File: src/rtl/scie_resp_queue.sv
// rtl/scie_resp_queue.sv - delays SCIE result-producing reads and queues io_rd for writeback
module scie_resp_queue #(
  parameter int         LATENCY     = 1,
  parameter int         DEPTH       = 4,
  parameter logic [6:0] RESP_OPCODE = 7'h5B
) (
  input  logic        clock,
  input  logic        reset,
  input  logic        io_issue_valid,
  input  logic [31:0] io_issue_insn,
  output logic        io_issue_ready,
  input  logic [31:0] io_scie_rd,
  output logic        io_resp_valid,
  input  logic        io_resp_ready,
  output logic [31:0] io_resp_data,
  output logic [4:0]  io_resp_rd_idx
);

  localparam int PW = $clog2(DEPTH);
  localparam int CW = PW + 1;
  localparam int OW = $clog2(DEPTH + LATENCY + 2) + 1;

  logic               is_read;
  logic               fire;
  logic               push;
  logic               pop;
  logic [LATENCY-1:0] pipe_v;
  logic [4:0]         pipe_idx [LATENCY];
  logic               cap_v;
  logic [4:0]         cap_idx;
  logic [31:0]        cap_data;
  logic [36:0]        mem [DEPTH];
  logic [PW-1:0]      wr_ptr;
  logic [PW-1:0]      rd_ptr;
  logic [CW-1:0]      fifo_count;
  logic [OW-1:0]      inflight_count;
  logic [OW-1:0]      occupancy;

  assign is_read = (io_issue_insn[6:0] == RESP_OPCODE) && (io_issue_insn[11:7] != 5'd0);

  // The capture register holds a reserved slot too, so it is counted as in flight.
  always_comb begin
    inflight_count = OW'(cap_v);
    for (int i = 0; i < LATENCY; i++) begin
      inflight_count = inflight_count + OW'(pipe_v[i]);
    end
  end

  assign occupancy      = OW'(fifo_count) + inflight_count;
  assign io_issue_ready = !is_read || (occupancy < OW'(DEPTH));
  assign fire           = io_issue_valid && io_issue_ready;

  always_ff @(posedge clock or posedge reset) begin
    if (reset) begin
      pipe_v   <= '0;
      cap_v    <= 1'b0;
      cap_idx  <= '0;
      cap_data <= '0;
      for (int i = 0; i < LATENCY; i++) begin
        pipe_idx[i] <= '0;
      end
    end else begin
      pipe_v[0]   <= fire && is_read;
      pipe_idx[0] <= io_issue_insn[11:7];
      for (int i = 1; i < LATENCY; i++) begin
        pipe_v[i]   <= pipe_v[i-1];
        pipe_idx[i] <= pipe_idx[i-1];
      end
      cap_v   <= pipe_v[LATENCY-1];
      cap_idx <= pipe_idx[LATENCY-1];
      if (pipe_v[LATENCY-1]) begin
        cap_data <= io_scie_rd;
      end
    end
  end

  assign push = cap_v;
  assign pop  = io_resp_valid && io_resp_ready;

  always_ff @(posedge clock) begin
    if (push) begin
      mem[wr_ptr] <= {cap_data, cap_idx};
    end
  end

  always_ff @(posedge clock or posedge reset) begin
    if (reset) begin
      wr_ptr     <= '0;
      rd_ptr     <= '0;
      fifo_count <= '0;
    end else begin
      if (push) begin
        wr_ptr <= wr_ptr + 1'b1;
      end
      if (pop) begin
        rd_ptr <= rd_ptr + 1'b1;
      end
      case ({push, pop})
        2'b10:   fifo_count <= fifo_count + 1'b1;
        2'b01:   fifo_count <= fifo_count - 1'b1;
        default: fifo_count <= fifo_count;
      endcase
    end
  end

  assign io_resp_valid  = (fifo_count != '0);
  assign io_resp_data   = io_resp_valid ? mem[rd_ptr][36:5] : 32'd0;
  assign io_resp_rd_idx = io_resp_valid ? mem[rd_ptr][4:0]  : 5'd0;

endmodule

File: config.mk
export PLATFORM = ihp-sg13g2
export DESIGN_NAME = scie_resp_queue
export DESIGN_NICKNAME = d
export VERILOG_FILES = /design/src/rtl/scie_resp_queue.sv
export SDC_FILE = /design/constraint.sdc
export NUM_CORES = 1
export LEC_CHECK = 0
export ABC_AREA = 1
export BUFFER_PORTS_ARGS = -buffer_cell sg13g2_buf_2
export CAP_MARGIN = 10
export CELL_PAD_IN_SITES_DETAIL_PLACEMENT = 0
export CELL_PAD_IN_SITES_GLOBAL_PLACEMENT = 1
export CORE_AREA = 20 20 210 213
export DETAILED_ROUTE_END_ITERATION = 6
export DIE_AREA = 0 0 230 233
export PLACE_DENSITY_LB_ADDON = 0.1
export RECOVER_POWER = 50
export SLEW_MARGIN = 25
export SYNTH_ARGS = -nofsm -noshare
export SYNTH_HDL_FRONTEND = slang
export SYNTH_SLANG_ARGS = --single-unit
File: constraint.sdc
create_clock -name clock -period 1.5 [get_ports clock]
set_input_delay 0.3 -clock clock [delete_from_list [all_inputs] [get_ports clock]]
set_output_delay 0.3 -clock clock [all_outputs]
set_load 0.03 [all_outputs]
; ---- Yosys cells after proc, flatten, opt, wreduce, memory -nomap -nowiden
; Memory sizes are Yosys's and may differ from the RTL's.
; Index checks and enable logic that the tools add are counted.
[totals]
memories = 1
out_inout_bits = 39
ff_bits = 51
word_cells = 33
mem_bits_rw = 148
[classes]
order_cmp = 1
n_eq_ne = 3
n_mux = 5
n_reduce_logical = 9
n_addsub = 6
[memory_table]
columns = memory, depth, word_bits, read_ports, rd_ports_with_merged_regs, wr, line
row1 = mem, 4, 37, 1, 0, 1, 32  ; logic [36:0] mem [DEPTH];
[ops]
columns = cell, n
row1 = $mux W32, 1
row2 = $eq A7 B7 Y1 const B, 1
row3 = $pmux W3 S2, 1
row4 = $mux W5, 1
row5 = $reduce_bool A5 Y1, 1
row6 = $add A2 B1 Y2 const B, 2
row7 = $add A3 B2 Y4, 1
row8 = $logic_and A1 B1 Y1, 4
row9 = $lt A4 B3 Y1 const B, 1
row10 = $add A3 B1 Y3 const B, 1
row11 = $reduce_bool A3 Y1, 1
row12 = $sub A3 B1 Y3 const B, 1
row13 = $add A1 B1 Y2, 1
row14 = $eq A2 B1 Y1 const B, 1
row15 = $eq A2 B2 Y1 const B, 1
row16 = $mux W1, 2
row17 = $reduce_bool A2 Y1, 1
row18 = $logic_not A1 Y1, 1
row19 = $logic_or A1 B1 Y1, 1

; ---- Logic depth before layout (Yosys ltp)
; Gate-level depths: netlist (run 1).
[logic_depth]
word_depth = 6
depth_mapped = 8
ltp_nobuf = 7

; ---- Worst setup path before layout (run 1)
; OpenSTA, ideal clock, no wires.
[synth_timing]
path_type = register to output
startpoint = reg fifo_count[0]
endpoint = out io_resp_data[10]
t_arrival_ps = 796
stages_incl_launch_ff = 6
path_slack_ps = 404
path_buffers = 1
cell_sequence = dfrbpq_1 nor2_2 nand2_2 inv_2 buf_2 a21oi_1
[synth_via]
elab_chain_cells = 2
[synth_rtl]
columns = item, line
row1 = "start, declared", 35  ; logic [CW-1:0] fifo_count;
row2 = "start signal, assigned", 99  ; 2'b10: fifo_count <= fifo_count + 1'b1;
row3 = "start signal, assigned", 100  ; 2'b01: fifo_count <= fifo_count - 1'b1;
row4 = "start signal, assigned", 101  ; default: fifo_count <= fifo_count;
row5 = $reduce_bool A3 Y1, 106  ; assign io_resp_valid = (fifo_count != '0);
row6 = via io_resp_valid, 13  ; output logic io_resp_valid,
row7 = $mux W32, 107  ; assign io_resp_data = io_resp_valid ? mem[rd_ptr][36:5] : 32'd0;
row8 = "end, declared", 15  ; output logic [31:0] io_resp_data,
; The timed path passes the listed nets, and every way through them passes these cells.

; ---- Worst setup path after layout (run 1)
[layout_timing]
startpoint = reg rd_ptr[0]
endpoint = out io_resp_data[13]
[layout_via]
elab_chain_cells = 2
[layout_rtl]
columns = item, line
row1 = "start, declared", 34  ; logic [PW-1:0] rd_ptr;
row2 = "start signal, assigned", 96  ; rd_ptr <= rd_ptr + 1'b1;
row3 = $mem_v2 Z4 W37, n/a
row4 = $mux W32, 107
; Every way passes these cells.

==> flow_metrics.env, run 1 <==
export IMPL_fanout_violations=1
export IMPL_violations="max-fanout violations, negative setup slack"
export IMPL_synth_seq_area_share_pct=58.38
export IMPL_worstSetupEndpointType="output port"
export IMPL_holdPathStages=3
export IMPL_compound_gate_fraction_of_synth_area_pct=16.14
export IMPL_detail_route_first_pass_iterations=4
export IMPL_drt_vias_per_instance=5.213
export IMPL_synth_cells=974
export IMPL_power_density_nw_per_um2=835.3
export IMPL_cts_htree_levels=5
export IMPL_drc=0
export IMPL_post_route_util_pct=58.94
export IMPL_ys_ff_latch=199
export IMPL_hold_path_startpoint="io_issue_valid"
export IMPL_vdd_ir_drop_worst_mv=22.66
export IMPL_crit_path_max_incr_delay_ns=0.20
export IMPL_cts_max_path_buffers=3
export IMPL_globalRouteOverflowTotal=0
export IMPL_critical_path_startpoint_type="flop"
export IMPL_die_y_um=233
export IMPL_port_buffers=86
export IMPL_timing_setup_critical_path_class="flop to output port"
export IMPL_latest_clock_arrival_within_the_worst_skew_pair_ns=0.37
export IMPL_setup_viol=20
export IMPL_min_period_ns=1.557
export IMPL_syn_area_um2=16700
export IMPL_fin_total_pwr_uw=17640
export IMPL_via_count_of_the_first_global_routing_pass=7364
export IMPL_rsz0062_at_grt="true"
export IMPL_maximum_number_of_pins_on_one_net_before_global_route_repair=17
export IMPL_max_cap_violations=0
export IMPL_clk_root_buffer_cell="sg13g2_buf_8"
export IMPL_initial_antenna_violation_count=0
export IMPL_worstPathMaxFanout=8
export IMPL_regToRegSetupSlack_ns=0.12
export IMPL_holdPathEnd="pipe_v"
export IMPL_seq_area_um2=9754
export IMPL_cts_buffers=49
export IMPL_overall_die_width_um=230
export IMPL_post_synth_main_area_contributors="sg13g2_dfrbpq_1 (58%), sg13g2_o21ai_1 (12%), sg13g2_nand2_1 (8.2%), sg13g2_a21oi_1 (4.1%), sg13g2_nand2b_1 (4.0%)"
export IMPL_initial_core_util_pct=46.60
export IMPL_slowest_cell_on_the_critical_path="sg13g2_dfrbpq_2"
export IMPL_postRouteWirelength_mm=29.29
export IMPL_total_area_of_multi_input_combinational_cells_um2=5521
export IMPL_most_numerous_cell_on_the_critical_path="sg13g2_buf_8"
export IMPL_fmax_mhz=642.3
export IMPL_max_slew_worst_pin_slew_ns=0.2612
export IMPL_synth_comb_area_leader="compound AO/OA/AOI/OAI gates"
export IMPL_clock_sinks=199
export IMPL_core_region_area_um2=35830
export IMPL_outcome="complete, but fails checks"
export IMPL_num_tap_cells=0
export IMPL_worst_slack_ns=-0.05692
export IMPL_ant_nets=0
export IMPL_synth_top_area_share_pct=58.38
export IMPL_gr_util_all_layers_pct=7.411
export IMPL_antenna_cells_inserted=0
export IMPL_clock_tree_from_tritoncts="done"
export IMPL_synthSimpleGateAreaFrac_pct=15.39
export IMPL_data_arrival_critical_path_ns=1.26
export IMPL_setup_worst_path_start="rd_ptr[0]"
export IMPL_worst_slew_margin_rel_pct=89.58
export IMPL_worst_clock_skew_ns=0.003433
export IMPL_routed_vias=6944
export IMPL_yosys_cell_types_count=24
export IMPL_hold_class="primary input to flop"
export IMPL_placement_setup_worst_slack_ns=0.1201
export IMPL_grt_first_pass_wirelength_mm=46.44
export IMPL_design_die_area_um2=53590
export IMPL_rr_startpoint="cap_v"
export IMPL_synth_avg_cell_area_um2=17.14
export IMPL_portion_of_the_clock_cycle_consumed_by_the_worst_path_in_the_final_layout_pct=103.8
export IMPL_layout_filler_cells=1973
export IMPL_clkSlewWorstSetupHoldPaths_ns=0.03
export IMPL_synth_area_leader_cell="sg13g2_dfrbpq_1"
export IMPL_drt_iter0_drc=213
export IMPL_dp_hpwl_mm=21.76
export IMPL_p_leak_uw=1.050
export IMPL_worst_reg2reg_path_depth=6
export IMPL_final_net_count=1395
export IMPL_drv_slew=0
export IMPL_routabilityCongestion=0.5227
export IMPL_yosysWarningCount=1
export IMPL_drt_wirelength_per_cell_um=21.99
export IMPL_xor_and_xnor_area_share_after_synthesis_pct=0.4346
export IMPL_crit_path_cell_trace="inv_4, buf_8, buf_8, buf_4, nand2b_1, nand3_1, a21oi_1, buf_2"
export IMPL_report_final_hold_viol_count=0
export IMPL_critical_path_required_ns=1.20
export IMPL_most_frequent_cells_after_synthesis="sg13g2_o21ai_1 (221), sg13g2_dfrbpq_1 (199), sg13g2_nand2_1 (189), sg13g2_inv_1 (79), sg13g2_a21oi_1 (76)"
export IMPL_final_layout_size_suffix_gt1_share_pct=17.19
export IMPL_final_cell_count_no_fill=1332
export IMPL_crit_reg2reg_capture="mem[2][2]"
export IMPL_synth_to_final_area_change_pct=26.48
export IMPL_synth_mux_area_fraction_pct=0
export IMPL_yosys_cell_count_top_type="sg13g2_o21ai_1"
export IMPL_rows=50
export IMPL_place_inst=1265
export IMPL_synthFlopType="sg13g2_dfrbpq_1"
export IMPL_io_pins=107
cell families (layout without fill, tap and decap cells):
kind of cell	after synthesis	after routing
XOR/XNOR	5	5
other	1	148
AND/OR/NAND/NOR	320	320
buffers and inverters	152	363
AO/OA/AOI/OAI	297	297
flip-flops	199	199
repair_timing:
action	CTS	global route
endpoints found under the hold margin	1	4
setup buffers	3	3
hold buffers	1	4
resized for setup	104	62
setup endpoints to repair	38	37
pin swaps	16	30
state kept, by name (all words and copies together), names as in the netlist:
register and count:
wr_ptr 2, fifo_count 3, mem 148, cap_data 32
cap_idx 5, pipe_idx 5, cap_v 1, rd_ptr 2
pipe_v 1
critical path, delay by kind of cell, from the launching register on:
family | cells | cell delay (ns)
buffers and inverters | 5 | 0.45
AOI/OAI and AO/OA | 1 | 0.11
and+or+nand+nor | 2 | 0.14
DFF | 1 | 0.20
metrics by stage:
stage	setup TNS (ns)	cell area, um2	hold slack (ns)
final	-0.4332	21120	0.08451
after global placement	0	18520	0.1839
after floorplan	0	17760	0.1836
after CTS	-1.236	20730	0.0008448
after detailed placement	0	18530	0.1842
after global routing	-3.869	21120	0.05838
cells in the final DEF (no fill, tap or decap):
cell type / count
sg13g2_o21ai_1: 221
sg13g2_dfrbpq_1: 196
sg13g2_nand2_1: 191
sg13g2_tiehi: 148
sg13g2_inv_1: 86
sg13g2_buf_1: 86
sg13g2_buf_2: 77
sg13g2_nand2b_1: 74
sg13g2_buf_8: 74
sg13g2_nand3_1: 43
sg13g2_a21oi_1: 40
sg13g2_a21oi_2: 36
sg13g2_buf_16: 21
sg13g2_buf_4: 11
sg13g2_dlygate4sd3_1: 5
sg13g2_xnor2_1: 4
sg13g2_nor2_1: 4
sg13g2_nand2_2: 3
sg13g2_dfrbpq_2: 3
sg13g2_inv_4: 2
sg13g2_nor2_2: 1
sg13g2_xor2_1: 1
sg13g2_inv_8: 1
sg13g2_nor4_1: 1
sg13g2_nor3_1: 1
sg13g2_nor2b_1: 1
sg13g2_and2_1: 1
how the worst max path moves through the flow:
| stage | cells after the start | slack [ns] | to |
|---|---|---|---|
| floorplan | 1 | 0.1 | cap_data[0] |
| global placement | 6 | 0.20 | io_resp_data[19] |
| detailed placement | 9 | 0.12 | io_resp_data[3] |
| CTS | 9 | -0.08 | io_resp_data[3] |
| global route | 9 | -0.14 | io_resp_data[3] |
| finish | 8 | -0.06 | io_resp_data[13] |
area by class of cell:
cell class / instances / area share [%]
Sequential cell: 199 / 46.19
Clock inverter: 7 / 0.1804
Multi-Input combinational cell: 622 / 26.14
Tie cell: 148 / 5.086
Timing Repair Buffer: 225 / 13.06
Inverter: 82 / 2.225
Clock buffer: 49 / 7.122
per-layer routing:
| metal | wire length (um) | global-route usage (%) | vias up |
|---|---|---|---|
| Metal4 | 117 | 0 | 0 |
| Metal3 | 13430 | 12.91 | 28 |
| Metal1 | - | - | 3915 |
| Metal5 | 0 | 0 | - |
| Metal2 | 15750 | 17.08 | 3001 |
power by group:
group          switching (uW)  internal (uW)
logic                    2700           2520
clock network            1590           3180
registers                 104           7550
No activity file was read; power rests on OpenSTA's default activity.
==> inputs of run 2 (changes only) <==
--- a/config.mk
+++ b/config.mk
@@ -19,3 +19,4 @@
 export SYNTH_ARGS = -nofsm -noshare
 export SYNTH_HDL_FRONTEND = slang
 export SYNTH_SLANG_ARGS = --single-unit
+export TNS_END_PERCENT = 10
==> flow_metrics.env, run 2 (synthesis results as in run 1) <==
export IMPL_outcome="complete, but fails checks"
export IMPL_violations="max-fanout violations, negative setup slack"
export IMPL_regToRegSetupSlack_ns=0.13
export IMPL_core_region_area_um2=35830
export IMPL_globalRouteOverflowTotal=0
export IMPL_drv_slew=0
export IMPL_most_common_layout_cells="sg13g2_o21ai_1 (221), sg13g2_dfrbpq_1 (197), sg13g2_nand2_1 (191), sg13g2_tiehi (148), sg13g2_buf_1 (90)"
export IMPL_final_layout_size_suffix_gt1_share_pct=15.74
export IMPL_io_pins=107
export IMPL_vdd_ir_drop_worst_mv=22.67
export IMPL_rsz0062_at_grt="true"
export IMPL_final_setup_tns_ns=-0.4827
export IMPL_mostFrequentLayoutCell="sg13g2_o21ai_1"
export IMPL_worst_slack_ns=-0.05707
export IMPL_fanout_violations=1
export IMPL_dp_hpwl_mm=21.76
export IMPL_cts_max_path_buffers=3
export IMPL_post_route_util_pct=57.84
export IMPL_most_numerous_cell_on_the_critical_path="sg13g2_buf_8"
export IMPL_gr_util_all_layers_pct=7.384
export IMPL_holdPathEnd="pipe_v"
export IMPL_clock_tree_from_tritoncts="done"
export IMPL_worstPathMaxFanout=8
export IMPL_cts_buffers=49
export IMPL_max_cap_violations=0
export IMPL_design_die_area_um2=53590
export IMPL_crit_path_cell_trace="inv_4, buf_8, buf_8, buf_4, nand2b_1, nand3_1, a21oi_1, buf_2"
export IMPL_timing_setup_critical_path_class="flop to output port"
export IMPL_p_leak_uw=1.061
export IMPL_slowest_cell_on_the_critical_path="sg13g2_dfrbpq_2"
export IMPL_drt_vias_per_instance=5.214
export IMPL_largest_register="mem"
export IMPL_hold_class="primary input to flop"
export IMPL_portion_of_the_clock_cycle_consumed_by_the_worst_path_in_the_final_layout_pct=103.8
export IMPL_port_buffers=86
export IMPL_num_tap_cells=0
export IMPL_report_final_hold_viol_count=0
export IMPL_critical_path_required_ns=1.20
export IMPL_clkSlewWorstSetupHoldPaths_ns=0.03
export IMPL_drt_iter0_drc=234
export IMPL_maximum_number_of_pins_on_one_net_before_global_route_repair=17
export IMPL_setup_viol=23
export IMPL_largest_reg_flops=148
export IMPL_initial_core_util_pct=46.60
export IMPL_total_area_of_multi_input_combinational_cells_um2=5461
export IMPL_initial_antenna_violation_count=0
export IMPL_data_arrival_critical_path_ns=1.26
export IMPL_clock_sinks=199
export IMPL_grt_first_pass_wirelength_mm=46.28
export IMPL_routed_vias=6924
export IMPL_clk_root_buffer_cell="sg13g2_buf_8"
export IMPL_crit_reg2reg_capture="mem[2][2]"
export IMPL_ant_nets=0
export IMPL_power_density_nw_per_um2=823.7
export IMPL_final_net_count=1391
export IMPL_critical_path_startpoint_type="flop"
export IMPL_layout_filler_cells=2002
export IMPL_overall_die_width_um=230
export IMPL_detail_route_first_pass_iterations=4
export IMPL_holdPathStages=3
export IMPL_cts_htree_levels=5
export IMPL_worstSetupEndpointType="output port"
export IMPL_fmax_mhz=642.2
export IMPL_drt_wirelength_per_cell_um=21.91
export IMPL_max_slew_worst_pin_slew_ns=0.2588
export IMPL_hold_path_startpoint="io_issue_valid"
export IMPL_placement_stage_cell_area_um2=18530
export IMPL_routabilityCongestion=0.5227
export IMPL_holdWs_ns=0.08413
export IMPL_worst_clock_skew_ns=0.003967
export IMPL_via_count_of_the_first_global_routing_pass=7351
export IMPL_antenna_cells_inserted=0
export IMPL_latest_clock_arrival_within_the_worst_skew_pair_ns=0.37
export IMPL_crit_path_max_incr_delay_ns=0.20
export IMPL_worst_reg2reg_path_depth=6
export IMPL_seq_area_um2=9752
export IMPL_layout_cell_area_non_filler_um2=20730
export IMPL_rows=50
export IMPL_worst_slew_margin_rel_pct=89.68
export IMPL_die_y_um=233
export IMPL_min_period_ns=1.557
export IMPL_layout_top_registers="mem x148, cap_data x32"
export IMPL_rr_startpoint="cap_v"
export IMPL_synth_to_final_area_change_pct=24.13
export IMPL_drc=0
export IMPL_postRouteWirelength_mm=29.09
==> run 2: layout make-up <==
type                       instances  area share [%]
sequential                       199           47.05
multi-input combinational        622           26.35
timing repair buffer             221           11.71
clock buffer                      49           7.257
tie                              148           5.182
inverter                          82           2.267
clock inverter                     7          0.1838
==> run 2: worst max path at each step <==
stage / from / depth (start not counted) / endpoint
floorplan: reset / 1 / cap_data[0]
global placement: fifo_count[0] / 6 / io_resp_data[19]
detailed placement: rd_ptr[0] / 9 / io_resp_data[3]
CTS: rd_ptr[0] / 9 / io_resp_data[3]
global route: rd_ptr[0] / 8 / io_resp_data[30]
finish: rd_ptr[0] / 8 / io_resp_data[13]
==> run 2: where the power goes <==
group	internal, uW	total [uW]	switching, uW
logic	2070	4640	2570
registers	7550	7660	105
clock network	3180	4770	1590
total	12800	17100	4270
==> run 2: worst max-delay path, delay by kind of cell (launching register included) <==
family                 cells  cell delay, ns
buffers and inverters      5            0.45
AOI/OAI and AO/OA          1            0.11
DFF                        1            0.20
and+or+nand+nor            2            0.13
==> run 2: stage by stage <==
stage | total power [uW] | worst slack, ns | cells
6_report | 17070 | -0.05707 | 1328
4_1_cts | 16910 | -0.08294 | 1324
2_1_floorplan | 10150 | 0.09978 | 1121
5_1_grt | 17860 | -0.1403 | 1328
3_3_place_gp | 11440 | 0.1972 | 1263
3_5_place_dp | 11480 | 0.1201 | 1265
==> run 2: metal layers <==
metal | GRT usage [%] | wire [um]
Metal5 | 0 | 0
Metal4 | 0 | 61
Metal3 | 12.81 | 13270
Metal2 | 17.08 | 15760
==> run 2: what timing repair did <==
action                                  4_1_cts  5_1_grt
hold endpoints to repair                      1        4
endpoints found under the setup margin       38       37
hold buffers                                  1        4
pin swaps                                    13        9
cloned                                        0        0
gates resized for setup                      76       36
setup buffers                                 2        0
==> inputs of run 3 (changes only) <==
==> constraint.sdc (replaced) <==
create_clock -name clock -period 1.7 [get_ports clock]
set_input_delay 0.34 -clock clock [delete_from_list [all_inputs] [get_ports clock]]
set_output_delay 0.34 -clock clock [all_outputs]
set_load 0.03 [all_outputs]
==> flow_metrics.env, run 3 (synthesis results as in run 1) <==
export IMPL_design_die_area_um2=53590
export IMPL_postRouteWirelength_mm=28.63
export IMPL_grt_first_pass_wirelength_mm=45.38
export IMPL_largest_register="mem"
export IMPL_violations="max-fanout violations"
export IMPL_clock_tree_from_tritoncts="done"
export IMPL_data_arrival_critical_path_ns=1.27
export IMPL_io_pins=107
export IMPL_dp_hpwl_mm=21.66
export IMPL_setup_viol=0
export IMPL_fin_total_pwr_uw=14220
export IMPL_outcome="complete, but fails checks"
export IMPL_initial_antenna_violation_count=0
export IMPL_worstSetupEndpointType="output port"
export IMPL_portion_of_the_clock_cycle_consumed_by_the_worst_path_in_the_final_layout_pct=94.65
export IMPL_fanout_violations=1
export IMPL_setup_worst_path_start="rd_ptr[0]"
export IMPL_max_cap_violations=0
export IMPL_report_final_hold_viol_count=0
export IMPL_gr_util_all_layers_pct=7.261
export IMPL_clk_root_buffer_cell="sg13g2_buf_8"
export IMPL_routed_vias=6898
export IMPL_latest_clock_arrival_within_the_worst_skew_pair_ns=0.37
export IMPL_timing_setup_critical_path_class="flop to output port"
export IMPL_globalRouteOverflowTotal=0
export IMPL_antenna_cells_inserted=0
export IMPL_critical_path_required_ns=1.36
export IMPL_most_common_layout_cells="sg13g2_o21ai_1 (221), sg13g2_dfrbpq_1 (197), sg13g2_nand2_1 (193), sg13g2_tiehi (148), sg13g2_buf_2 (102)"
export IMPL_cts_htree_levels=5
export IMPL_initial_core_util_pct=46.60
export IMPL_largest_reg_flops=148
export IMPL_overall_die_width_um=230
export IMPL_number_of_buffers_inserted_by_hold_repair_at_cts=0
export IMPL_detail_route_first_pass_iterations=4
export IMPL_clkSlewWorstSetupHoldPaths_ns=0.03
export IMPL_ant_nets=0
export IMPL_synth_to_final_area_change_pct=19.84
export IMPL_fmax_mhz=621.5
export IMPL_cts_max_path_buffers=3
export IMPL_final_layout_size_suffix_gt1_share_pct=13.17
export IMPL_worstPathMaxFanout=8
export IMPL_drt_vias_per_instance=5.222
export IMPL_drv_slew=0
export IMPL_final_net_count=1384
export IMPL_max_slew_worst_pin_slew_ns=0.4023
export IMPL_drc=0
export IMPL_via_count_of_the_first_global_routing_pass=7288
export IMPL_rsz0062_at_grt="true"
export IMPL_num_tap_cells=0
export IMPL_mostFrequentLayoutCell="sg13g2_o21ai_1"
export IMPL_rows=50
export IMPL_drt_wirelength_per_cell_um=21.67
export IMPL_holdPathStages=1
export IMPL_worst_slew_margin_rel_pct=83.95
export IMPL_power_density_nw_per_um2=710.6
export IMPL_final_cell_count_no_fill=1321
export IMPL_p_leak_uw=1.094
export IMPL_min_period_ns=1.609
export IMPL_critical_path_startpoint_type="flop"
export IMPL_die_y_um=233
export IMPL_port_buffers=86
export IMPL_hold_path_startpoint="io_issue_insn[10]"
export IMPL_post_route_util_pct=55.84
export IMPL_cts_buffers=49
export IMPL_drt_iter0_drc=237
export IMPL_place_inst=1264
export IMPL_rr_startpoint="cap_v"
export IMPL_worst_reg2reg_path_depth=6
export IMPL_worst_clock_skew_ns=0.004165
export IMPL_routabilityCongestion=0.5238
export IMPL_core_region_area_um2=35830
export IMPL_layout_top_registers="mem x148, cap_data x32"
export IMPL_clock_sinks=199
export IMPL_vdd_ir_drop_worst_mv=11.36
export IMPL_maximum_number_of_pins_on_one_net_before_global_route_repair=17
export IMPL_hold_class="primary input to flop"
[run 3: cell count changes in the layout (fill, tap and decap cells not counted), sizes merged]
cell | before | now
dlygate4sd3 | 5 | 0
buf | 265 | 263
[run 3: final cells by class]
| type | instances | area, um2 |
|---|---|---|
| repair buffers | 214 | 1843 |
| clock buffers | 49 | 1504 |
| multi-input cells | 622 | 5340 |
| flip-flops and latches | 199 | 9752 |
| clock inverters | 7 | 38.10 |
| tie cells | 148 | 1074 |
| fillers | 2003 | 15820 |
| inverters | 82 | 459.0 |
[run 3: metrics by stage]
stage	TNS [ns]	cell area (um2)	worst slack, ns	hold WS (ns)
final	0	20010	0.09092	0.06624
after global routing	-0.007291	20010	-0.002117	0.02765
after CTS	-0.01589	19970	-0.005565	0.03839
after detailed placement	0	18390	0.2765	0.1842
after global placement	0	18390	0.2769	0.1843
after floorplan	0	17760	0.2598	0.1836
[run 3: worst max-delay path: stages (launching register included)]
cell and delay (ns):
sg13g2_dfrbpq_2 0.20, sg13g2_inv_4 0.05, sg13g2_buf_4 0.10, sg13g2_buf_2 0.12, sg13g2_a21oi_1 0.09, sg13g2_o21ai_1 0.08, sg13g2_a21oi_1 0.11, sg13g2_buf_2 0.15
[run 3: where the power goes]
| group | switching [uW] | internal (uW) |
|---|---|---|
| Sequential | 89.3 | 6660 |
| Combinational | 2080 | 1170 |
| Clock | 1410 | 2810 |
| Total | 3580 | 10600 |
[run 3: worst paths after layout]
check / endpoint / slack [ns]
max in group asynchronous: cap_data[8] / 0.92
hold reg to reg: cap_idx[3] / 0.19
setup reg to reg: mem[2][17] / 0.22
min in group asynchronous: fifo_count[2] / 0.19
setup / recovery: io_resp_rd_idx[4] / 0.09
hold / removal: pipe_idx[3] / 0.07
[run 3: timing repair]
action | 4_1_cts | 5_1_grt
gates cloned | 0 | 0
pin swaps | 0 | 1
gates resized for setup | 17 | 18
setup buffers | 0 | 1
setup endpoints to repair | 30 | 36
[run 3: routing by layer]
layer	wire (um)	global-route usage, %	share of wire, %	vias to the layer above
Metal3	13190	12.70	46	49
Metal1	-	-	-	3884
Metal5	0	0	0	-
Metal2	15110	16.67	53	2965
Metal4	321	0	1.1	0
